Note: the PDK is modified. The flow below ran on IHP SG13G2 with a modified .lib file, in which the cells' delays, pin capacitances and power were randomly rescaled. The results are therefore not those of the original IHP SG13G2. The other PDK files (.lef, .gds, wire RC) are unchanged.

<file path="config.mk">
export PLATFORM = ihp-sg13g2
export DESIGN_NAME = ex_stage_ctrl_flat
export DESIGN_NICKNAME = d
export VERILOG_FILES = /design/src/rtl/ex_stage_ctrl_if.sv /design/src/rtl/ex_stage_ctrl.sv /design/src/flat_wrapper.sv
export SDC_FILE = /design/constraint.sdc
export NUM_CORES = 1
export LEC_CHECK = 0
export BUFFER_PORTS_ARGS = -buffer_cell sg13g2_buf_2
export CORE_MARGIN = 30
export CORE_UTILIZATION = 54
export DETAILED_ROUTE_END_ITERATION = 6
export GPL_TIMING_DRIVEN = 1
export LIB_FILES = /design/modified/sg13g2_stdcell_typ_1p20V_25C.lib
export PLACE_DENSITY = 0.88
export SLEW_MARGIN = 20
export SYNTH_ARGS = -nofsm -noshare
export SYNTH_HDL_FRONTEND = slang
export SYNTH_SLANG_ARGS = --single-unit
</file>
<file path="constraint.sdc">
create_clock -name clk -period 1.92 [get_ports clk]
set_input_delay 0.096 -clock clk [delete_from_list [all_inputs] [get_ports clk]]
set_output_delay 0.096 -clock clk [all_outputs]
set_load 0.02 [all_outputs]
</file>
<file path="src/rtl/ex_stage_ctrl_if.sv">
// ---------------------------------------------------------------------------
// ex_stage_ctrl_if
// Operand/op bus between the execute-stage controller (requester) and the ALU.
//   alu_op    requester -> ALU  op code
//   alu_in_0  requester -> ALU  operand 0
//   alu_in_1  requester -> ALU  operand 1
//   alu_out   ALU -> requester  result
//   alu_of    ALU -> requester  signed overflow flag
// Modports: master = execute-stage controller, slave = ALU.
// ---------------------------------------------------------------------------
interface ex_stage_ctrl_if #(
  parameter int DAT_WIDTH = 32,
  parameter int OP_BUS    = 4
);
  logic [OP_BUS-1:0]    alu_op;
  logic [DAT_WIDTH-1:0] alu_in_0;
  logic [DAT_WIDTH-1:0] alu_in_1;
  logic [DAT_WIDTH-1:0] alu_out;
  logic                 alu_of;

  modport master (
    output alu_op, alu_in_0, alu_in_1,
    input  alu_out, alu_of
  );

  modport slave (
    input  alu_op, alu_in_0, alu_in_1,
    output alu_out, alu_of
  );
endinterface

</file>
<file path="src/rtl/ex_stage_ctrl.sv">
// ---------------------------------------------------------------------------
// ex_stage_ctrl
// Execute-stage controller. An input register (IR) captures decoded ops from
// ID and drives the ALU bus combinationally; the ALU result is captured into
// a registered EX/MEM payload. Signed overflow on ADDS/SUBS becomes a precise
// trap: writeback is suppressed and the stage stalls until exc_ack_i.
//
// Optional feature: define EX_FWD_EN to enable the EX->EX operand bypass
// (uses id_rs0_i/id_rs1_i). Without it the rs ports are unused.
//
// Ports:
//   clk, rst_n                 clock, async active-low reset
//   id_valid_i / id_ready_o    ID handshake
//   id_op_i, id_src0_i, id_src1_i, id_rs0_i, id_rs1_i,
//   id_dst_i, id_wr_en_i, id_pc_i         decoded instruction fields
//   alu                        ALU bus (master side of ex_stage_ctrl_if)
//   mem_ready_i                downstream accepts EX payload
//   ex_valid_o, ex_result_o, ex_dst_o, ex_wr_en_o   registered EX payload
//   exc_ovf_o, exc_pc_o, exc_ack_i                  overflow trap handshake
//   flush_i                    squash all in-flight state
// ---------------------------------------------------------------------------
module ex_stage_ctrl #(
  parameter int DAT_WIDTH  = 32,
  parameter int OP_BUS     = 4,
  parameter int REG_ADDR_W = 5
) (
  input  logic                  clk,
  input  logic                  rst_n,
  input  logic                  id_valid_i,
  output logic                  id_ready_o,
  input  logic [OP_BUS-1:0]     id_op_i,
  input  logic [DAT_WIDTH-1:0]  id_src0_i,
  input  logic [DAT_WIDTH-1:0]  id_src1_i,
  input  logic [REG_ADDR_W-1:0] id_rs0_i,
  input  logic [REG_ADDR_W-1:0] id_rs1_i,
  input  logic [REG_ADDR_W-1:0] id_dst_i,
  input  logic                  id_wr_en_i,
  input  logic [DAT_WIDTH-1:0]  id_pc_i,
  ex_stage_ctrl_if.master       alu,
  input  logic                  mem_ready_i,
  output logic                  ex_valid_o,
  output logic [DAT_WIDTH-1:0]  ex_result_o,
  output logic [REG_ADDR_W-1:0] ex_dst_o,
  output logic                  ex_wr_en_o,
  output logic                  exc_ovf_o,
  output logic [DAT_WIDTH-1:0]  exc_pc_o,
  input  logic                  exc_ack_i,
  input  logic                  flush_i
);

  // Only the signed add/sub codes raise traps.
  localparam logic [OP_BUS-1:0] ALU_OP_ADDS = OP_BUS'(2);
  localparam logic [OP_BUS-1:0] ALU_OP_SUBS = OP_BUS'(3);

  typedef enum logic {ST_RUN = 1'b0, ST_TRAP = 1'b1} state_e;
  state_e state_q, state_d;

  // IR (stage 0)
  logic                  ir_vld_q, ir_vld_d;
  logic [OP_BUS-1:0]     ir_op_q;
  logic [DAT_WIDTH-1:0]  ir_src0_q, ir_src1_q, ir_pc_q;
  logic [REG_ADDR_W-1:0] ir_dst_q;
  logic                  ir_we_q;

  // EX output register (stage 1)
  logic                  ex_vld_q, ex_vld_d;
  logic [DAT_WIDTH-1:0]  ex_res_q, ex_res_d;
  logic [REG_ADDR_W-1:0] ex_dst_q, ex_dst_d;
  logic                  ex_we_q, ex_we_d;
  logic                  exc_ovf_q, exc_ovf_d;
  logic [DAT_WIDTH-1:0]  exc_pc_q, exc_pc_d;

  logic                  advance, accept, trap_hit;
  logic [DAT_WIDTH-1:0]  opnd0, opnd1;

  // Operand selection, optionally bypassing the previous result.
`ifdef EX_FWD_EN
  logic [REG_ADDR_W-1:0] ir_rs0_q, ir_rs1_q;
  logic                  fwd0, fwd1;

  always_ff @(posedge clk) begin
    if (accept) begin
      ir_rs0_q <= id_rs0_i;
      ir_rs1_q <= id_rs1_i;
    end
  end

  // An overflowed result has ex_we_q=0, so it can never be bypassed.
  assign fwd0  = ex_vld_q && ex_we_q && (ex_dst_q != '0) && (ex_dst_q == ir_rs0_q);
  assign fwd1  = ex_vld_q && ex_we_q && (ex_dst_q != '0) && (ex_dst_q == ir_rs1_q);
  assign opnd0 = fwd0 ? ex_res_q : ir_src0_q;
  assign opnd1 = fwd1 ? ex_res_q : ir_src1_q;
`else
  logic unused_rs;
  assign unused_rs = ^{id_rs0_i, id_rs1_i};
  assign opnd0     = ir_src0_q;
  assign opnd1     = ir_src1_q;
`endif

  always_comb begin
    alu.alu_op   = ir_vld_q ? ir_op_q : '0;
    alu.alu_in_0 = ir_vld_q ? opnd0   : '0;
    alu.alu_in_1 = ir_vld_q ? opnd1   : '0;
  end

  // Handshake and FSM next state
  always_comb begin
    state_d    = state_q;
    advance    = ir_vld_q && (!ex_vld_q || mem_ready_i) && (state_q == ST_RUN);
    id_ready_o = (state_q == ST_RUN) && (!ir_vld_q || advance);
    accept     = id_valid_i && id_ready_o;
    trap_hit   = advance && alu.alu_of &&
                 ((ir_op_q == ALU_OP_ADDS) || (ir_op_q == ALU_OP_SUBS));
    if (flush_i) begin
      state_d = ST_RUN;
    end else begin
      case (state_q)
        ST_RUN:  if (trap_hit)  state_d = ST_TRAP;
        ST_TRAP: if (exc_ack_i) state_d = ST_RUN;
        default: state_d = ST_RUN;
      endcase
    end
  end

  // Register next-state. In TRAP the faulting payload is held in the output
  // register regardless of mem_ready_i; it only leaves on ack or flush.
  always_comb begin
    ir_vld_d  = ir_vld_q;
    ex_vld_d  = ex_vld_q;
    ex_res_d  = ex_res_q;
    ex_dst_d  = ex_dst_q;
    ex_we_d   = ex_we_q;
    exc_ovf_d = exc_ovf_q;
    exc_pc_d  = exc_pc_q;
    if (flush_i) begin
      ir_vld_d  = 1'b0;
      ex_vld_d  = 1'b0;
      ex_we_d   = 1'b0;
      exc_ovf_d = 1'b0;
    end else if (state_q == ST_TRAP) begin
      if (exc_ack_i) begin
        // Younger instruction in IR must not commit after the trap.
        ir_vld_d  = 1'b0;
        ex_vld_d  = 1'b0;
        ex_we_d   = 1'b0;
        exc_ovf_d = 1'b0;
      end
    end else begin
      if (advance) begin
        ex_vld_d = 1'b1;
        ex_res_d = alu.alu_out;
        ex_dst_d = ir_dst_q;
        ex_we_d  = ir_we_q && !trap_hit;
        if (trap_hit) begin
          exc_ovf_d = 1'b1;
          exc_pc_d  = ir_pc_q;
        end
      end else if (mem_ready_i) begin
        ex_vld_d = 1'b0;
        ex_we_d  = 1'b0;
      end
      if (accept)       ir_vld_d = 1'b1;
      else if (advance) ir_vld_d = 1'b0;
    end
  end

  // Stage 0: IR payload (data only, validity lives in ir_vld_q)
  always_ff @(posedge clk) begin
    if (accept) begin
      ir_op_q   <= id_op_i;
      ir_src0_q <= id_src0_i;
      ir_src1_q <= id_src1_i;
      ir_dst_q  <= id_dst_i;
      ir_we_q   <= id_wr_en_i;
      ir_pc_q   <= id_pc_i;
    end
  end

  // Stage 1: control state and EX output register
  always_ff @(posedge clk or negedge rst_n) begin
    if (!rst_n) begin
      state_q   <= ST_RUN;
      ir_vld_q  <= 1'b0;
      ex_vld_q  <= 1'b0;
      ex_res_q  <= '0;
      ex_dst_q  <= '0;
      ex_we_q   <= 1'b0;
      exc_ovf_q <= 1'b0;
      exc_pc_q  <= '0;
    end else begin
      state_q   <= state_d;
      ir_vld_q  <= ir_vld_d;
      ex_vld_q  <= ex_vld_d;
      ex_res_q  <= ex_res_d;
      ex_dst_q  <= ex_dst_d;
      ex_we_q   <= ex_we_d;
      exc_ovf_q <= exc_ovf_d;
      exc_pc_q  <= exc_pc_d;
    end
  end

  assign ex_valid_o  = ex_vld_q;
  assign ex_result_o = ex_res_q;
  assign ex_dst_o    = ex_dst_q;
  assign ex_wr_en_o  = ex_we_q;
  assign exc_ovf_o   = exc_ovf_q;
  assign exc_pc_o    = exc_pc_q;

endmodule

</file>
<file path="src/flat_wrapper.sv">
// flat-port wrapper written by rule: the top's interface ports become plain ports
module ex_stage_ctrl_flat 
#(
  parameter int DAT_WIDTH  = 32,
  parameter int OP_BUS     = 4,
  parameter int REG_ADDR_W = 5
)
  (clk, rst_n, id_valid_i, id_ready_o, id_op_i, id_src0_i, id_src1_i, id_rs0_i, id_rs1_i, id_dst_i, id_wr_en_i, id_pc_i, mem_ready_i, ex_valid_o, ex_result_o, ex_dst_o, ex_wr_en_o, exc_ovf_o, exc_pc_o, exc_ack_i, flush_i, alu_alu_op, alu_alu_in_0, alu_alu_in_1, alu_alu_out, alu_alu_of);
  ex_stage_ctrl_if #(.DAT_WIDTH(DAT_WIDTH), .OP_BUS(OP_BUS)) alu_i ();
  input  logic clk;
  input  logic rst_n;
  input  logic id_valid_i;
  output logic id_ready_o;
  input  logic [OP_BUS-1:0] id_op_i;
  input  logic [DAT_WIDTH-1:0] id_src0_i;
  input  logic [DAT_WIDTH-1:0] id_src1_i;
  input  logic [REG_ADDR_W-1:0] id_rs0_i;
  input  logic [REG_ADDR_W-1:0] id_rs1_i;
  input  logic [REG_ADDR_W-1:0] id_dst_i;
  input  logic id_wr_en_i;
  input  logic [DAT_WIDTH-1:0] id_pc_i;
  input  logic mem_ready_i;
  output logic ex_valid_o;
  output logic [DAT_WIDTH-1:0] ex_result_o;
  output logic [REG_ADDR_W-1:0] ex_dst_o;
  output logic ex_wr_en_o;
  output logic exc_ovf_o;
  output logic [DAT_WIDTH-1:0] exc_pc_o;
  input  logic exc_ack_i;
  input  logic flush_i;
  output wire logic [$bits(alu_i.alu_op)-1:0] alu_alu_op;
  output wire logic [$bits(alu_i.alu_in_0)-1:0] alu_alu_in_0;
  output wire logic [$bits(alu_i.alu_in_1)-1:0] alu_alu_in_1;
  input wire logic [$bits(alu_i.alu_out)-1:0] alu_alu_out;
  input wire logic [$bits(alu_i.alu_of)-1:0] alu_alu_of;
  assign alu_alu_op = alu_i.alu_op;
  assign alu_alu_in_0 = alu_i.alu_in_0;
  assign alu_alu_in_1 = alu_i.alu_in_1;
  assign alu_i.alu_out = alu_alu_out;
  assign alu_i.alu_of = alu_alu_of;
  ex_stage_ctrl #(.DAT_WIDTH(DAT_WIDTH), .OP_BUS(OP_BUS), .REG_ADDR_W(REG_ADDR_W)) u_core (.clk(clk), .rst_n(rst_n), .id_valid_i(id_valid_i), .id_ready_o(id_ready_o), .id_op_i(id_op_i), .id_src0_i(id_src0_i), .id_src1_i(id_src1_i), .id_rs0_i(id_rs0_i), .id_rs1_i(id_rs1_i), .id_dst_i(id_dst_i), .id_wr_en_i(id_wr_en_i), .id_pc_i(id_pc_i), .alu(alu_i), .mem_ready_i(mem_ready_i), .ex_valid_o(ex_valid_o), .ex_result_o(ex_result_o), .ex_dst_o(ex_dst_o), .ex_wr_en_o(ex_wr_en_o), .exc_ovf_o(exc_ovf_o), .exc_pc_o(exc_pc_o), .exc_ack_i(exc_ack_i), .flush_i(flush_i));
endmodule
</file>
<file path="ihp-sg13g2_excerpts/config.mk">
# Some lines of ihp-sg13g2/config.mk
# The design's config.mk overrides what is set with ?=.
export DONT_USE_CELLS += \
sg13g2_lgcp_1 \
sg13g2_sighold \
sg13g2_slgcp_1 \
sg13g2_dfrbp_2
export IO_PLACER_V ?= Metal2
export IO_PLACER_H ?= Metal3
export MIN_ROUTING_LAYER    ?= Metal2
export MAX_ROUTING_LAYER    ?= Metal5
</file>
<file path="ihp-sg13g2_excerpts/tech.lef">
# Some lines of ihp-sg13g2/lef/sg13g2_tech.lef
LAYER Metal2
  TYPE ROUTING ;
  DIRECTION VERTICAL ;
  PITCH 0.48 ;
  WIDTH 0.20 ;
END Metal2
LAYER Metal3
  TYPE ROUTING ;
  DIRECTION HORIZONTAL ;
  PITCH 0.42 ;
  WIDTH 0.20 ;
END Metal3
LAYER Metal4
  TYPE ROUTING ;
  DIRECTION VERTICAL ;
  PITCH 0.48 ;
  WIDTH 0.20 ;
END Metal4
LAYER Metal5
  TYPE ROUTING ;
  DIRECTION HORIZONTAL ;
  PITCH 0.42 ;
  WIDTH 0.20 ;
END Metal5
# Some lines of ihp-sg13g2/lef/sg13g2_stdcell.lef
SITE CoreSite
  CLASS CORE ;
  SIZE 0.48 BY 3.78 ;
END CoreSite
</file>
<file path="ihp-sg13g2_excerpts/setRC.tcl">
# Some lines of ihp-sg13g2/setRC.tcl
# Resistance in kohm and capacitance in pF, per um of wire. Final timing uses extracted values instead.
set_layer_rc -layer Metal2 -resistance 2.53519E-03 -capacitance 1.69121E-04
set_layer_rc -layer Metal3 -resistance 1.54329E-03 -capacitance 1.82832E-04
set_layer_rc -layer Metal4 -resistance 6.31424E-04 -capacitance 1.66454E-04
set_layer_rc -layer Metal5 -resistance 6.84051E-04 -capacitance 8.57431E-05
set_wire_rc -signal -resistance 2.07259E-03 -capacitance 1.73072E-04
set_wire_rc -clock -resistance 2.48603E-03 -capacitance 1.44812E-04
</file>
<file path="ihp-sg13g2_excerpts/modified/cells.lib">
/* modified .lib (not the original values) */
/* An excerpt, not the whole library; the values are the modified ones that the flow read. It holds,
   for a selection of cell families, the type with the most instances after synthesis of the first
   run. It also covers part of the worst setup path after layout of the first run. Delay tables are
   given for some arcs of that path, cut to the rows and columns near its slews and loads. Where
   several tables fit an arc's edges, the slowest sets its delay; tables that set no delay on this
   path are left out. Further tables are examples, with their first few index points only.
   Everything else is left out. */
/* /design/modified/sg13g2_stdcell_typ_1p20V_25C.lib (modified) */
library (sg13g2_stdcell_typ_1p20V_25C) {
  delay_model : table_lookup;
  capacitive_load_unit (1,pf);
  leakage_power_unit : "1pW";
  time_unit : "1ns";
  voltage_unit : "1V";
  nom_voltage : 1.2;
  power_lut_template (POWER_7x7ds1) {
    variable_1 : input_transition_time;
    variable_2 : total_output_net_capacitance;
  }
  lu_table_template (TIMING_DELAY_7x7ds1) {
    variable_1 : input_net_transition;
    variable_2 : total_output_net_capacitance;
  }
  power_lut_template (passive_POWER_7x1ds1) {
    variable_1 : input_transition_time;
  }
  cell (sg13g2_a21oi_1) {
    area : 9.072;
    cell_leakage_power : 113.332;
    pin (Y) {
      direction : "output";
      function : "!((A1*A2)+B1)";
      timing () {
        related_pin : "A2";
        timing_sense : negative_unate;
        timing_type : combinational;
        cell_fall (TIMING_DELAY_7x7ds1) {
          index_1 ("0.0186, 0.0966");
          index_2 ("0.001, 0.0234, 0.039");
          values ( \
            "0.0393538, 0.124419, 0.182028", \
            "0.0652727, 0.158025, 0.216112" \
          );
        }
      }
    }
    pin (A1) {
      direction : "input";
      capacitance : 0.00262211;
    }
    pin (A2) {
      direction : "input";
      capacitance : 0.00265306;
    }
    pin (B1) {
      direction : "input";
      capacitance : 0.00250411;
    }
  }
  cell (sg13g2_and2_1) {
    area : 9.072;
    cell_leakage_power : 108.712;
    pin (X) {
      direction : "output";
      function : "(A*B)";
      timing () {
        related_pin : "A";
        timing_sense : positive_unate;
        timing_type : combinational;
        cell_rise (TIMING_DELAY_7x7ds1) {
          index_1 ("0.0186, 0.0966");
          index_2 ("0.001, 0.0234, 0.039");
          values ( \
            "0.0576788, 0.117521, 0.155543", \
            "0.0856839, 0.146373, 0.184329" \
          );
        }
      }
      internal_power () {
        related_pin : "B";
        rise_power (POWER_7x7ds1) {
          index_1 ("0.0186, 0.0966");
          index_2 ("0.001, 0.0234");
          values ( \
            "0.00993285, 0.0104444", \
            "0.00961947, 0.0100774" \
          );
        }
      }
    }
    pin (A) {
      direction : "input";
      capacitance : 0.00310192;
    }
    pin (B) {
      direction : "input";
      capacitance : 0.00309407;
    }
  }
  cell (sg13g2_buf_1) {
    area : 7.2576;
    pin (X) {
      direction : "output";
      function : "A";
      timing () {
        related_pin : "A";
        timing_sense : positive_unate;
        timing_type : combinational;
        cell_rise (TIMING_DELAY_7x7ds1) {
          index_1 ("0.0186, 0.0966, 0.174, 0.3294");
          index_2 ("0.0234, 0.039, 0.0648");
          values ( \
            "0.0599638, 0.0826233, 0.120026", \
            "0.0775986, 0.100295, 0.137639", \
            "0.0888051, 0.111458, 0.148865", \
            "0.105406, 0.128017, 0.165254" \
          );
        }
      }
    }
    pin (A) {
      direction : "input";
      capacitance : 0.00212759;
    }
  }
  cell (sg13g2_buf_2) {
    area : 9.072;
    cell_leakage_power : 205.146;
    pin (X) {
      direction : "output";
      function : "A";
    }
    pin (A) {
      direction : "input";
      capacitance : 0.0024621;
    }
  }
  cell (sg13g2_dfrbpq_1) {
    area : 48.9888;
    cell_leakage_power : 439.044;
    pin (Q) {
      direction : "output";
      function : "IQ";
      timing () {
        related_pin : "CLK";
        timing_sense : non_unate;
        timing_type : rising_edge;
        cell_rise (TIMING_DELAY_7x7ds1) {
          index_1 ("0.0186, 0.0966");
          index_2 ("0.001, 0.0234");
          values ( \
            "0.0969134, 0.137365", \
            "0.120207, 0.161015" \
          );
        }
      }
    }
    pin (CLK) {
      direction : "input";
      capacitance : 0.00227114;
      internal_power () {
        rise_power (passive_POWER_7x1ds1) {
          index_1 ("0.0186, 0.0966");
          values ( \
            "0.017233, 0.0166304" \
          );
        }
      }
    }
    pin (D) {
      direction : "input";
      capacitance : 0.00116409;
    }
    pin (RESET_B) {
      direction : "input";
      capacitance : 0.00417106;
    }
    ff (IQ,IQN) {
      clear : "RESET_B'";
      clocked_on : "CLK";
      next_state : "D";
    }
  }
  cell (sg13g2_inv_1) {
    area : 5.4432;
    cell_leakage_power : 62.3732;
    pin (Y) {
      direction : "output";
      function : "!(A)";
      timing () {
        related_pin : "A";
        timing_sense : negative_unate;
        timing_type : combinational;
        cell_rise (TIMING_DELAY_7x7ds1) {
          index_1 ("0.0186, 0.0966");
          index_2 ("0.001, 0.0234, 0.039");
          values ( \
            "0.0111049, 0.0458443, 0.069194", \
            "0.02151, 0.0687847, 0.0930647" \
          );
        }
      }
    }
    pin (A) {
      direction : "input";
      capacitance : 0.0026954;
    }
  }
  cell (sg13g2_mux2_1) {
    area : 18.144;
    cell_leakage_power : 263.583;
    pin (X) {
      direction : "output";
      function : "(!S*A0)+(S*A1)";
      timing () {
        related_pin : "S";
        timing_sense : negative_unate;
        timing_type : combinational;
        when : "(A0 * !A1)";
        cell_fall (TIMING_DELAY_7x7ds1) {
          index_1 ("0.0186, 0.0966");
          index_2 ("0.001, 0.0234");
          values ( \
            "0.101183, 0.149419", \
            "0.125554, 0.173738" \
          );
        }
      }
      internal_power () {
        related_pin : "S";
        rise_power (POWER_7x7ds1) {
          index_1 ("0.0186, 0.0966");
          index_2 ("0.001, 0.0234, 0.039");
          values ( \
            "0.00789679, 0.00822791, 0.00825184", \
            "0.00781732, 0.00813166, 0.00818246" \
          );
        }
      }
    }
    pin (A0) {
      direction : "input";
      capacitance : 0.00247469;
    }
    pin (A1) {
      direction : "input";
      capacitance : 0.0025673;
    }
    pin (S) {
      direction : "input";
      capacitance : 0.00449478;
    }
  }
  cell (sg13g2_nand2_1) {
    area : 7.2576;
    pin (Y) {
      direction : "output";
      function : "!(A*B)";
      timing () {
        related_pin : "B";
        timing_sense : negative_unate;
        timing_type : combinational;
        cell_rise (TIMING_DELAY_7x7ds1) {
          index_1 ("0.0186, 0.0966");
          index_2 ("0.039, 0.0648");
          values ( \
            "0.105493, 0.16189", \
            "0.14063, 0.19722" \
          );
        }
      }
    }
    pin (A) {
      direction : "input";
      capacitance : 0.00320338;
    }
    pin (B) {
      direction : "input";
      capacitance : 0.00330571;
    }
  }
  cell (sg13g2_nand2b_1) {
    area : 9.072;
    cell_leakage_power : 86.1741;
    pin (Y) {
      direction : "output";
      function : "!(!A_N*B)";
    }
    pin (A_N) {
      direction : "input";
      capacitance : 0.00248882;
    }
    pin (B) {
      direction : "input";
      capacitance : 0.00335816;
    }
  }
  cell (sg13g2_nor2b_1) {
    area : 9.072;
    cell_leakage_power : 126.35;
    pin (Y) {
      direction : "output";
      function : "!(A+!B_N)";
      timing () {
        related_pin : "B_N";
        timing_sense : positive_unate;
        timing_type : combinational;
        cell_rise (TIMING_DELAY_7x7ds1) {
          index_1 ("0.0186, 0.0966, 0.174");
          index_2 ("0.001, 0.0234");
          values ( \
            "0.0452911, 0.128015", \
            "0.0664203, 0.149301", \
            "0.0800031, 0.162997" \
          );
        }
      }
    }
    pin (A) {
      direction : "input";
      capacitance : 0.00257266;
    }
    pin (B_N) {
      direction : "input";
      capacitance : 0.00199402;
    }
  }
  cell (sg13g2_o21ai_1) {
    area : 9.072;
    cell_leakage_power : 131.706;
    pin (Y) {
      direction : "output";
      function : "!((A1+A2)*B1)";
      timing () {
        related_pin : "A1";
        timing_sense : negative_unate;
        timing_type : combinational;
        cell_rise (TIMING_DELAY_7x7ds1) {
          index_1 ("0.0186, 0.0966");
          index_2 ("0.001, 0.0234, 0.039");
          values ( \
            "0.0594889, 0.199028, 0.294576", \
            "0.08486, 0.227868, 0.323668" \
          );
        }
      }
    }
    pin (A1) {
      direction : "input";
      capacitance : 0.00286582;
    }
    pin (A2) {
      direction : "input";
      capacitance : 0.00283951;
    }
    pin (B1) {
      direction : "input";
      capacitance : 0.00272819;
    }
  }
  cell (sg13g2_tiehi) {
    area : 7.2576;
    cell_leakage_power : 54.0015;
    pin (L_HI) {
      direction : "output";
      function : "1";
    }
  }
}
</file>
# results with the modified .lib
-- The excerpt's cells in the synthesized netlist of the first run
- cells by type (cell ; number ; area (µm²)):
    dfrbpq_1 ; 180 ; 8818.0
    mux2_1 ; 175 ; 3175.2
    and2_1 ; 68 ; 616.9
    buf_2 ; 14 ; 127.0
    buf_1 ; 10 ; 72.6
    nor2b_1 ; 6 ; 54.4
    a21oi_1 ; 5 ; 45.4
    nand2b_1 ; 4 ; 36.3
    nand2_1 ; 3 ; 21.8
    o21ai_1 ; 2 ; 18.1
    inv_1 ; 2 ; 10.9
    tiehi ; 1 ; 7.3
    types not in the excerpt (9) ; 12 ; 183.3
    total ; 482 ; 13187.1

-- Worst setup path after layout of the first run, arc by arc
Loads are pin plus wire capacitance. Wire resistance can move a delay away from a plain table lookup.
- path type: reg2reg
- launch clock arrival: 0.1692 ns
- arc by arc (cell ; timing arc ; edge in and out ; input wire delay (ns) ; input slew (ns) ; fanout ; load capacitance (pF) ; cell delay (ns)):
    dfrbpq_1 ; CLK -> Q ; rise -> rise ; 0.0000 ; 0.0125 ; 5 ; 0.0169 ; 0.1237
    nor2b_1 ; B_N -> Y ; rise -> rise ; 0.0001 ; 0.0475 ; 1 ; 0.0062 ; 0.0722
    a21oi_1 ; A2 -> Y ; rise -> fall ; 0.0001 ; 0.0424 ; 2 ; 0.0094 ; 0.0800
    nand2_1 ; B -> Y ; fall -> rise ; 0.0001 ; 0.0676 ; 6 ; 0.0472 ; 0.1451
    buf_1 ; A -> X ; rise -> rise ; 0.0001 ; 0.1588 ; 7 ; 0.0407 ; 0.1112
    buf_1 ; A -> X ; rise -> rise ; 0.0008 ; 0.0891 ; 8 ; 0.0547 ; 0.1200
    buf_1 ; A -> X ; rise -> rise ; 0.0023 ; 0.1179 ; 5 ; 0.0247 ; 0.0824
    buf_1 ; A -> X ; rise -> rise ; 0.0003 ; 0.0558 ; 6 ; 0.0412 ; 0.0938
    mux2_1 ; S -> X ; rise -> fall ; 0.0005 ; 0.0900 ; 1 ; 0.0064 ; 0.1351
- arrival time: 1.1372 ns
- data required time: 2.0120 ns
- slack: 0.8748 ns

# results with the modified .lib
==> summary.md, run 1 <==
| Metric | Value |
|---|---|
| Inst Count DP | `893` |
| Mapped Cells | `482` |
| Row count | `41` |
| Initial antenna violation count | `0` |
| Worst r2r src | `u_core.ex_valid_o` |
| Setup Viol. Count Final | `0` |
| Gpl congestion | `0.6154` |
| R2R Path End | `u_core.ir_src0_q[10]` |
| Unrepaired setup endpoints after global routing | `no` |
| Class of the worst hold path | `in2async` |
| Maximum vdd drop | `0.01468 V` |
| Crit path DAT | `1.14 ns` |
| Critical path buffer and inverter count | `4` |
| Starting density of the core | `54.54%` |
| Via count | `4976` |
| Reg2Reg Setup Slack | `0.87 ns` |
| Core area | `24180 um^2` |
| Final Max Slew Viols | `0` |
| Net Sw Frac | `12.73%` |
| Mapped Avg Cell Area | `27.36 um^2` |
| Power Density | `847.6 nW/um^2` |
| H-tree depth | `5` |
| Critical path cell sequence | `nor2b_1 -> a21oi_1 -> nand2_1 -> buf_1 -> buf_1 -> buf_1 -> buf_1 -> mux2_1` |
| Fraction of layout instances using a drive strength above 1 | `36.44%` |
| Seq/Total Area, Yosys | `66.87%` |
| DR WL/cell | `33.80 um` |
| Detailed Routing Iterations Pass 1 | `4` |
| Width of the die | `216.3 um` |
| Switch Pwr | `1.966 mW` |
| Sum Neg Setup Slack | `0 ns` |
| Layout area overhead | `38.15%` |
| Finished Layout Cells | `955` |
| Endpoints failing hold | `0` |
| GR Util All Layers | `8.923%` |
| Clock root buffer | `buf_8` |
| Post-synth top area share | `66.87%` |
| Crit path time final | `1.045 ns` |
| Startpoint types | `register` |
| Chip height | `216.3 um` |
| Remaining Overflow, GRT | `0` |
| Yosys warning total | `1` |
| Tap cell count | `0` |
| Reg2Reg Depth | `8` |
| Flops & latches, synth | `180` |
| Pins over their fanout limit | `1` |
| Final nets | `1100` |
| Antenna viol nets, final | `0` |
| Clock network power share | `30.4%` |
| Final period utilization | `54.44%` |
| Seq pwr share | `60.1%` |
| Most frequent cell after synthesis | `dfrbpq_1` |
| Initial DRC Count | `168` |
| CTS Buf Count | `49` |
| Synth unique cells | `21` |
| Layout fillers | `901` |
| Crit path max fanout | `8` |
| Top_reg_cell synth | `dfrbpq_1` |
| Critical Path RT | `2.01 ns` |
| Synth top area cells | `dfrbpq_1 67%, mux2_1 24%, and2_1 4.7%, buf_2 0.96%, buf_8 0.72%` |
| Pin count of the biggest net entering global routing | `17` |
| Dpl hpwl | `25.61 mm` |
| Die area | `46770 um^2` |
| Most frequent cells after synthesis | `180 x dfrbpq_1, 175 x mux2_1, 68 x and2_1, 14 x buf_2, 10 x buf_1` |
| Max-cap viol count | `0` |
| First-pass GRT wire length | `45.55 mm` |
| # port buffers | `285` |
| Highest clock rate | `0.9567 GHz` |
| CP peak stage delay | `0.15 ns` |
| CP dominant cell by count | `buf_1` |
| Dominant cell type by area after synthesis | `dfrbpq_1` |
| Failing checks | `max-fanout violations` |
| Ports | `296` |
| Drt total wl | `32.28 mm` |
| Post-synthesis cell area | `13190 um^2` |
| CP endpoint kind | `register` |
| Antenna diodes | `0` |
| Via/cell ratio | `5.210` |
| Clk Latency, worst-skew pair | `0.18 ns` |
| Internal Pwr Total | `13.47 mW` |
| Pleak | `525.0 nW` |
| Sink Count | `180` |
| Number of global-route vias before repair | `5433` |
| CTS tree | `done` |
| Slowest CP cell | `nand2_1` |
| Clock Skews | `0.01195 ns` |
| DRC viols | `0` |
| CP delay by family, top | `buffers and inverters` |
| Clk buf depth | `3` |
| Max_slew headroom | `87.82%` |
| Clk slew on worst S/H paths | `0.01 ns` |
| Crit Path Category | `reg2reg` |
| Logic pwr share | `9.5%` |
| Worst Max-Slew Pin Slew | `0.3053 ns` |
| Status | `complete, but fails checks` |
[cell usage in the layout, fill, tap and decap left out, drive strengths merged, types with 2 or more instances in the layout]
| cell type | n |
|---|---|
| mux2 | 175 |
| nor2b | 7 |
| o21ai | 2 |
| inv | 2 |
| and2 | 68 |
| tiehi | 106 |
| a21oi | 5 |
| buf | 396 |
| dfrbpq | 180 |
| nor2 | 2 |
| nand2b | 4 |
| nand2 | 3 |
[cell type report]
type / count / area, um^2 / share of cell area (%)
Clock buffer: 61 / 1613 / 8.854
Inverter: 2 / 10.89 / 0.05975
Multi-Input combinational cell: 270 / 4042 / 22.19
Sequential cell: 180 / 8818 / 48.40
Tie cell: 106 / 769.3 / 4.223
Timing Repair Buffer: 336 / 2965 / 16.27
[worst reg2reg max path: stages, from the launching register on]
cell and delay [ns]:
dfrbpq_1 0.12, nor2b_1 0.07, a21oi_1 0.08, nand2_1 0.15, buf_1 0.11, buf_1 0.12
buf_1 0.08, buf_1 0.09, mux2_1 0.14
[through the flow]
stage / total power [mW] / hold WS [ns] / cell area [um^2] / worst slack, ns / utilization, %
3_5_place_dp: 10.76 / 0.1848 / 16590 / 0.8742 / 68.62
6_report: 15.44 / 0.03633 / 18220 / 0.8748 / 75.35
3_3_place_gp: 10.71 / 0.1790 / 16590 / 0.9358 / 68.62
5_1_grt: 15.77 / 0.003576 / 18220 / 0.7688 / 75.35
4_1_cts: 15.48 / 0.002112 / 18200 / 0.8650 / 75.29
2_1_floorplan: 9.980 / 0.1561 / 13950 / 1.172 / -
[logic make-up (layout without fill, tap and decap cells)]
family,after synthesis,in the layout,synth area share [%]
flops,180,180,66.87
buf+inv,31,399,2.422
mux,175,175,24.08
other cells,1,106,0.05504
simple gates,87,87,5.985
compound gates,8,8,0.5916
[sequential cells by signal, indices dropped and copies added (netlist names), 4 cells and up]
signal              cells
u_core.ex_result_o     32
u_core.ex_dst_o         5
u_core.exc_pc_o        32
u_core.ir_src1_q       32
u_core.ir_pc_q         32
u_core.ir_src0_q       32
u_core.ir_op_q          4
u_core.ir_dst_q         5
[how the worst max path moves through the flow]
stage | to | slack, ns | cells after the start | from
floorplan | u_core.ir_pc_q[10] | 1.17 | 7 | u_core.ex_valid_o
global placement | u_core.ir_src0_q[12] | 0.94 | 8 | u_core.ex_valid_o
detailed placement | u_core.ir_src0_q[11] | 0.87 | 8 | u_core.ex_valid_o
finish | u_core.ir_src0_q[10] | 0.87 | 8 | u_core.ex_valid_o
CTS | u_core.ir_src0_q[10] | 0.86 | 8 | u_core.ex_valid_o
global route | u_core.ir_src0_q[10] | 0.77 | 8 | u_core.ex_valid_o
[per-layer routing]
layer | wire (um) | global-route usage, %
Metal2 | 16820 | 21.19
Metal3 | 15160 | 15.10
Metal4 | 287 | 0
Metal5 | 11 | 0
[power groups by stage]
stage	combinational (mW)	sequential [mW]	clock (mW)
5_1_grt	1.57	9.33	4.88
3_5_place_dp	1.46	9.30	0
6_report	1.47	9.28	4.69
3_3_place_gp	1.44	9.28	0
2_1_floorplan	0.533	9.45	0
4_1_cts	1.48	9.29	4.71
[timing repair]
item	CTS	global route
endpoints found under the hold margin	0	1
gates resized for setup	0	0
setup buffers	0	0
hold buffers	0	1
No activity file was read; power rests on OpenSTA's default activity.
==> run 2: changes to the inputs <==
Settings changed: ABC_AREA set to 1, CORE_UTILIZATION 54 to 51, PLACE_DENSITY 0.88 to 0.82.
Clock period 1.92 ns to 1 ns, I/O delays scaled along.
# results with the modified .lib
==> run 2 against run 1 <==
Net effect:
- the flow still finishes with violations (max-fanout violations)
- critical endpoint is now alu_alu_in_1[28]
- register-to-register slack got worse by 0.62 ns
- clock skew decreased by 0.0067 ns
- non-clock buffer count increased by 160
- utilization increased by 1.8 points
- cell area increased by 18%
- routed wire length increased by 22%
- sequential share of layout area decreased by 7.3 points
- sequential power increased by 96%
- setup slack got worse by 0.68 ns
- global-route usage increased by 1.0 points
==> summary.md, run 2 <==
| Metric | Value |
|---|---|
| Status | `complete, but fails checks` |
| Failing checks | `max-fanout violations` |
| Reg2Reg Setup Slack | `0.25 ns (-0.62 ns)` |
| Power Density | `1462 nW/um^2 (+73%)` |
| Flip-flop and latch area | `8818 um^2 (unchanged)` |
| Synth unique cells | `22 (+4.8%)` |
| Pins over their fanout limit | `1 (unchanged)` |
| Layout fillers | `994 (+10%)` |
| Pin count of the biggest net entering global routing | `17 (unchanged)` |
| Dpl hpwl | `27.08 mm (+5.8%)` |
| CTS tree | `done` |
| CP delay by family, top | `buffers and inverters` |
| Final worst slack | `0.1900 ns (-0.6848 ns)` |
| Post-route cell area | `21430 um^2 (+18%)` |
| CP endpoint kind | `output pin` |
| Clock Skews | `0.005243 ns (-0.006710 ns)` |
| Via count | `6320 (+27%)` |
| Row count | `44 (+7.3%)` |
| H-tree depth | `5 (unchanged)` |
| Crit path DAT | `0.76 ns (-0.38 ns)` |
| Layout area overhead | `50.11%` |
| First-pass GRT wire length | `55.56 mm (+22%)` |
| Slowest CP cell | `dfrbpq_1` |
| Class of the worst hold path | `in2reg` |
| Mapped Cells | `587 (+22%)` |
| Hold path depth | `3` |
| # port buffers | `285 (unchanged)` |
| Remaining Overflow, GRT | `0 (unchanged)` |
| Setup Viol. Count Final | `0 (unchanged)` |
| Most frequent cell after synthesis | `dfrbpq_1` |
| Synth top area cells | `dfrbpq_1 62%, mux2_1 17%, nor2b_1 4.4%, nor4_2 4.4%, nor2_2 3.1%` |
| Detail Route Metal3 WL | `17.53 mm (+16%)` |
| Flops & latches, synth | `180 (unchanged)` |
| Reg2Reg Depth | `6 (-2)` |
| Post-synth top area share | `61.77% (-5.1 points)` |
| Width of the die | `227.3 um (+5.1%)` |
| Chip height | `227.3 um (+5.1%)` |
| R2R Path End | `u_core.ir_src1_q[3]` |
| Clk Latency, worst-skew pair | `0.17 ns (about the same)` |
| Placed Area | `17570 um^2 (+5.9%)` |
| GR Util All Layers | `9.948% (+1.0 points)` |
| Critical path cell sequence | `inv_4 -> buf_1 -> buf_1 -> buf_1 -> buf_1 -> buf_1 -> nor2b_1 -> buf_2` |
| Final nets | `1354 (+23%)` |
| Starting density of the core | `51.38% (-3.2 points)` |
| CP peak stage delay | `0.12 ns (-0.03 ns)` |
| Fraction of layout instances using a drive strength above 1 | `35.40% (-1.0 points)` |
| Max-cap viol count | `0 (unchanged)` |
| WHS | `0.007698 ns (-0.02863 ns)` |
| Dominant cell type by area after synthesis | `dfrbpq_1` |
| Gpl congestion | `0.6145 (-0.15%)` |
| Mapped Avg Cell Area | `24.32 um^2 (-11%)` |
| Hold Startpoint | `id_src0_i[19]` |
| Critical Path RT | `0.95 ns (-1.06 ns)` |
| DRC viols | `0 (unchanged)` |
| Maximum vdd drop | `0.02098 V (+43%)` |
| Initial antenna violation count | `1 (+1)` |
| Ports | `296 (unchanged)` |
| Unrepaired setup endpoints after global routing | `no` |
| Sink Count | `180 (unchanged)` |
| Metal4 Wirelength | `836 um (+190%)` |
| CP dominant cell by count | `buf_1` |
| Sum Neg Setup Slack | `0 ns (unchanged)` |
| Number of global-route vias before repair | `6731 (+24%)` |
| Critical path origin | `u_core.ir_vld_q` |
| Inst Count DP | `1011 (+13%)` |
| Final period utilization | `81.00%` |
| Critical path buffer and inverter count | `7 (+3)` |
| Worst r2r src | `u_core.ir_vld_q` |
| Clk slew on worst S/H paths | `0.01 ns (about the same)` |
| Highest clock rate | `1.235 GHz` |
| Pleak | `610.3 nW (+16%)` |
| Finished Layout Cells | `1210 (+27%)` |
| Seq/Total Area, Yosys | `61.77% (-5.1 points)` |
| Area of the multi-input gates | `4716 um^2 (+17%)` |
| Post-synthesis cell area | `14280 um^2 (+8.3%)` |
| Clock root buffer | `buf_8` |
| Endpoints failing hold | `0 (unchanged)` |
| Clk buf depth | `3 (unchanged)` |
| Post-layout power | `31.33 mW (+100%)` |
| Crit path max fanout | `8 (unchanged)` |
| Drt total wl | `39.41 mm (+22%)` |
| Via/cell ratio | `5.223 (+0.24%)` |
| Tap cell count | `0 (unchanged)` |
| Max_slew headroom | `91.60% (+3.8 points)` |
| Crit path time final | `0.8100 ns` |
| Worst hold path endpoint | `u_core.ir_src0_q[19]` |
| Core area | `27780 um^2 (+15%)` |
| Die area | `51670 um^2 (+10%)` |
| Top_reg_cell synth | `dfrbpq_1` |
| Final core occ | `77.14% (+1.8 points)` |
| Crit Path Category | `reg2out` |
| Worst Max-Slew Pin Slew | `0.2107 ns (-0.09462 ns)` |
| Setup WS pre-CTS | `0.2433 ns (-0.6310 ns)` |
| Metal2 Wirelength | `21.04 mm (+25%)` |
| Startpoint types | `register` |
| Detailed Routing Iterations Pass 1 | `4 (unchanged)` |
| DR WL/cell | `32.57 um (-3.6%)` |
| Yosys warning total | `1 (unchanged)` |
| Initial DRC Count | `330 (+96%)` |
| CTS Buf Count | `49 (unchanged)` |
| Most frequent cells in the layout | `301 x buf_2, 180 x dfrbpq_1, 137 x dlygate4sd3_1` |
| Commonest non-fill, non-tap cell in the layout | `buf_2` |
| Antenna viol nets, final | `0 (unchanged)` |
| Most frequent cells after synthesis | `180 x dfrbpq_1, 132 x mux2_1, 70 x nor2b_1, 47 x nor2_1, 40 x nor2_2` |
| Final Max Slew Viols | `0 (unchanged)` |
[run 2: layout make-up]
cell class / instances / area share (%)
inverter: 19 / 0.5503
timing repair buffer: 496 / 25.15
tie: 106 / 3.590
multi-input combinational: 347 / 22.00
antenna: 1 / 0.02540
sequential: 180 / 41.15
clock buffer: 61 / 7.527
[run 2: what timing repair did]
item	in CTS	in global routing
hold buffers	134	3
hold endpoints to repair	134	3
gates resized for setup	0	0
setup buffers	0	0
[run 2: worst register-to-register path, stage by stage (launching register included)]
cell and delay, ns:
dfrbpq_1 0.12, inv_4 0.03, nor3_2 0.02, nor3_2 0.17, buf_2 0.10, buf_1 0.10, mux2_1 0.14
[run 2: worst max path at each step]
| stage | to | slack (ns) | cells past startpoint |
|---|---|---|---|
| 2_1_floorplan | u_core.ex_dst_o[4] | 0.47 | 8 |
| 3_3_place_gp | u_core.ir_src1_q[16] | 0.25 | 6 |
| 3_5_place_dp | u_core.ir_src1_q[9] | 0.24 | 6 |
| 4_1_cts | alu_alu_in_1[28] | 0.18 | 8 |
| 5_1_grt | alu_alu_in_1[28] | 0.10 | 8 |
| 6_report | alu_alu_in_1[28] | 0.19 | 8 |
[run 2: cell families after synthesis]
logic type / share of synthesized area, %
AO/OA/AOI/OAI: 0.7626
flip-flops: 61.77
other: 0.05084
AND/OR/NAND/NOR: 15.49
buffers and inverters: 5.147
multiplexers: 16.78
[run 2: report_power, final]
part	internal [mW]	switching, mW	total (mW)
logic	2.32	1.78	4.10
registers	17.7	0.463	18.2
clock network	6.94	2.09	9.03
[run 2: routing by layer]
| metal | vias to the layer above | track usage [%] | share of wire (%) |
|---|---|---|---|
| Metal1 | 3261 | - | - |
| Metal2 | 2936 | 24.96 | 53 |
| Metal3 | 121 | 15.79 | 44 |
| Metal4 | 2 | 0 | 2.1 |
| Metal5 | - | 0 | 0.018 |
==> run 3: changes to the inputs <==
Clock period 1 ns to 0.8 ns, I/O delays scaled along.
# results with the modified .lib
==> run 3 against run 2 <==
Net effect:
- the flow still finishes with violations (max-fanout violations)
- non-clock buffer count rose by 2
- clock power increased by 25%
- total power rose by 26%
- flip-flop and latch count unchanged
- global-route usage increased by 0.26 points
- setup slack got worse by 0.088 ns
- cell area increased by 0.72%
- register-to-register slack got worse by 0.13 ns
- clock skew is 0.019 ns higher
==> summary.md, run 3 (same netlist as run 2, synthesis figures left out) <==
| Metric | Value |
|---|---|
| Worst hold path endpoint | `u_core.exc_pc_o[30]` |
| Class of the worst hold path | `in2reg` |
| Slowest CP cell | `dfrbpq_1` |
| Chip height | `227.3 um (unchanged)` |
| Maximum vdd drop | `0.01465 V (-30%)` |
| CTS Buf Count | `49 (unchanged)` |
| Drt total wl | `40.36 mm (+2.4%)` |
| Remaining Overflow, GRT | `0 (unchanged)` |
| Status | `complete, but fails checks` |
| Clock root buffer | `buf_8` |
| Commonest non-fill, non-tap cell in the layout | `buf_2` |
| Final nets | `1356 (+0.15%)` |
| Reg2Reg Depth | `8 (+2)` |
| Crit path max fanout | `8 (unchanged)` |
| Critical path buffer and inverter count | `7 (unchanged)` |
| Detailed Routing Iterations Pass 1 | `6 (+2)` |
| Initial DRC Count | `364 (+10%)` |
| Sink Count | `180 (unchanged)` |
| Pleak | `614.4 nW (+0.68%)` |
| Layout area overhead | `51.19%` |
| Final worst slack | `0.1022 ns (-0.08772 ns)` |
| Dpl hpwl | `26.70 mm (-1.4%)` |
| H-tree depth | `5 (unchanged)` |
| Crit path time final | `0.6978 ns` |
| Via/cell ratio | `5.305 (+1.6%)` |
| Post-route cell area | `21580 um^2 (+0.72%)` |
| Most frequent cells in the layout | `306 x buf_2, 180 x dfrbpq_1, 141 x dlygate4sd3_1` |
| Critical Path RT | `0.76 ns (-0.19 ns)` |
| Max_slew headroom | `93.30% (+1.7 points)` |
| Core area | `27780 um^2 (unchanged)` |
| Antenna diodes | `0 (-1)` |
| Die area | `51670 um^2 (unchanged)` |
| Max-cap viol count | `0 (unchanged)` |
| Initial antenna violation count | `0 (-1)` |
| Gpl congestion | `0.6128 (-0.28%)` |
| DR WL/cell | `33.32 um (+2.3%)` |
| Inst Count DP | `1009 (-0.20%)` |
| CTS tree | `done` |
| Worst Max-Slew Pin Slew | `0.1680 ns (-0.04271 ns)` |
| Endpoints failing hold | `0 (unchanged)` |
| Pins over their fanout limit | `1 (unchanged)` |
| Via count | `6424 (+1.6%)` |
| Worst r2r src | `u_core.ir_vld_q` |
| Pin count of the biggest net entering global routing | `17 (unchanged)` |
| Critical path cell sequence | `inv_4 -> buf_2 -> buf_2 -> buf_4 -> buf_4 -> buf_4 -> nor2b_2 -> buf_2` |
| Crit Path Category | `reg2out` |
| Setup Viol. Count Final | `0 (unchanged)` |
| Finished Layout Cells | `1211 (+0.083%)` |
| GR Util Metal3 | `15.83% (+0.033 points)` |
| Grt Metal4 use | `0.2715% (+0.27 points)` |
| Hold path depth | `5 (+2)` |
| Clk buf depth | `3 (unchanged)` |
| Placed Area | `17630 um^2 (+0.30%)` |
| R2R Path End | `u_core.ir_dst_q[1]` |
| Starting density of the core | `51.38% (unchanged)` |
| Clk slew on worst S/H paths | `0.01 ns (about the same)` |
| Highest clock rate | `1.433 GHz` |
| WHS | `0.06754 ns (+0.05984 ns)` |
| Number of global-route vias before repair | `6891 (+2.4%)` |
| CP endpoint kind | `output pin` |
| # port buffers | `285 (unchanged)` |
| Power Density | `1822 nW/um^2 (+25%)` |
| Post-layout power | `39.33 mW (+26%)` |
| Reg2Reg Setup Slack | `0.12 ns (-0.13 ns)` |
| Sum Neg Setup Slack | `0 ns (unchanged)` |
| Hold Startpoint | `alu_alu_of` |
| Failing checks | `max-fanout violations` |
| Setup Fix Bufs, Post-CTS | `0 (unchanged)` |
| First-pass GRT wire length | `57.14 mm (+2.9%)` |
| Crit path DAT | `0.66 ns (-0.10 ns)` |
| Clock Skews | `0.02407 ns (+0.01883 ns)` |
| Startpoint types | `register` |
| DRC viols | `0 (unchanged)` |
| CP delay by family, top | `buffers and inverters` |
| GR Util Metal2 | `25.83% (+0.87 points)` |
| Row count | `44 (unchanged)` |
| Setup WS pre-CTS | `0.1159 ns (-0.1274 ns)` |
| Final Max Slew Viols | `0 (unchanged)` |
| GR Util All Layers | `10.21% (+0.26 points)` |
| Unrepaired setup endpoints after global routing | `no` |
| Ports | `296 (unchanged)` |
| Tap cell count | `0 (unchanged)` |
| Antenna viol nets, final | `0 (unchanged)` |
| Final period utilization | `87.22%` |
| Fraction of layout instances using a drive strength above 1 | `36.75% (+1.3 points)` |
| Layout fillers | `942 (-5.2%)` |
| Clk Latency, worst-skew pair | `0.19 ns (+0.02 ns)` |
| Final core occ | `77.69% (+0.56 points)` |
| CP peak stage delay | `0.11 ns (about the same)` |
| Width of the die | `227.3 um (unchanged)` |
| CP Depth | `8 (unchanged)` |
| Busiest layer in global routing | `Metal2` |
## run 3: cell types whose count changed in the layout (fill, tap and decap cells not counted)
cell,delta
dlygate4sd3_1,+4
nor2b_2,+4
antennanp,-1
nor2b_1,-4
buf_1,-15
buf_8,+3
buf_2,+5
buf_4,+5
## run 3: timing repair
item / 4_1_cts / 5_1_grt
endpoints found under the hold margin: 140 / 6
hold buffers: 140 / 1
endpoints found under the setup margin: 8 / 26
resized for setup: 1 / 12
## run 3: cell type report
type / instances / area (um^2) / area share, %
Tie cell: 106 / 769.3 / 3.564
Clock buffer: 61 / 1613 / 7.473
Sequential cell: 180 / 8818 / 40.85
Timing Repair Buffer: 498 / 5536 / 25.65
Inverter: 19 / 117.9 / 0.5464
Multi-Input combinational cell: 347 / 4730 / 21.91
## run 3: worst min-delay path: cells and delay by family
family        cells  cell delay (ns)
buf+inv           1             0.03
simple gates      4             0.16
## run 3: how the worst max path moves through the flow
| stage | start | end | slack, ns |
|---|---|---|---|
| floorplan | u_core.ex_valid_o | u_core.ex_dst_o[4] | 0.27 |
| global placement | u_core.state_q | u_core.exc_pc_o[31] | 0.12 |
| detailed placement | u_core.state_q | u_core.exc_pc_o[5] | 0.12 |
| CTS | u_core.ir_vld_q | alu_alu_in_1[23] | 0.004 |
| global route | u_core.ir_vld_q | u_core.ir_dst_q[1] | 0.004 |
| finish | u_core.ir_vld_q | alu_alu_in_1[24] | 0.10 |
## run 3: where the power goes
| group | switching (mW) | total, mW | internal (mW) |
|---|---|---|---|
| logic | 2.27 | 5.24 | 2.97 |
| registers | 0.596 | 22.8 | 22.2 |
| clock network | 2.65 | 11.3 | 8.67 |
| total | 5.52 | 39.3 | 33.8 |
## run 3: routing by layer
layer   up-vias  routed length (um)
Metal1     3258                   -
Metal4        0                 943
Metal3      126               17390
Metal2     3040               22020
Metal5        -                   0
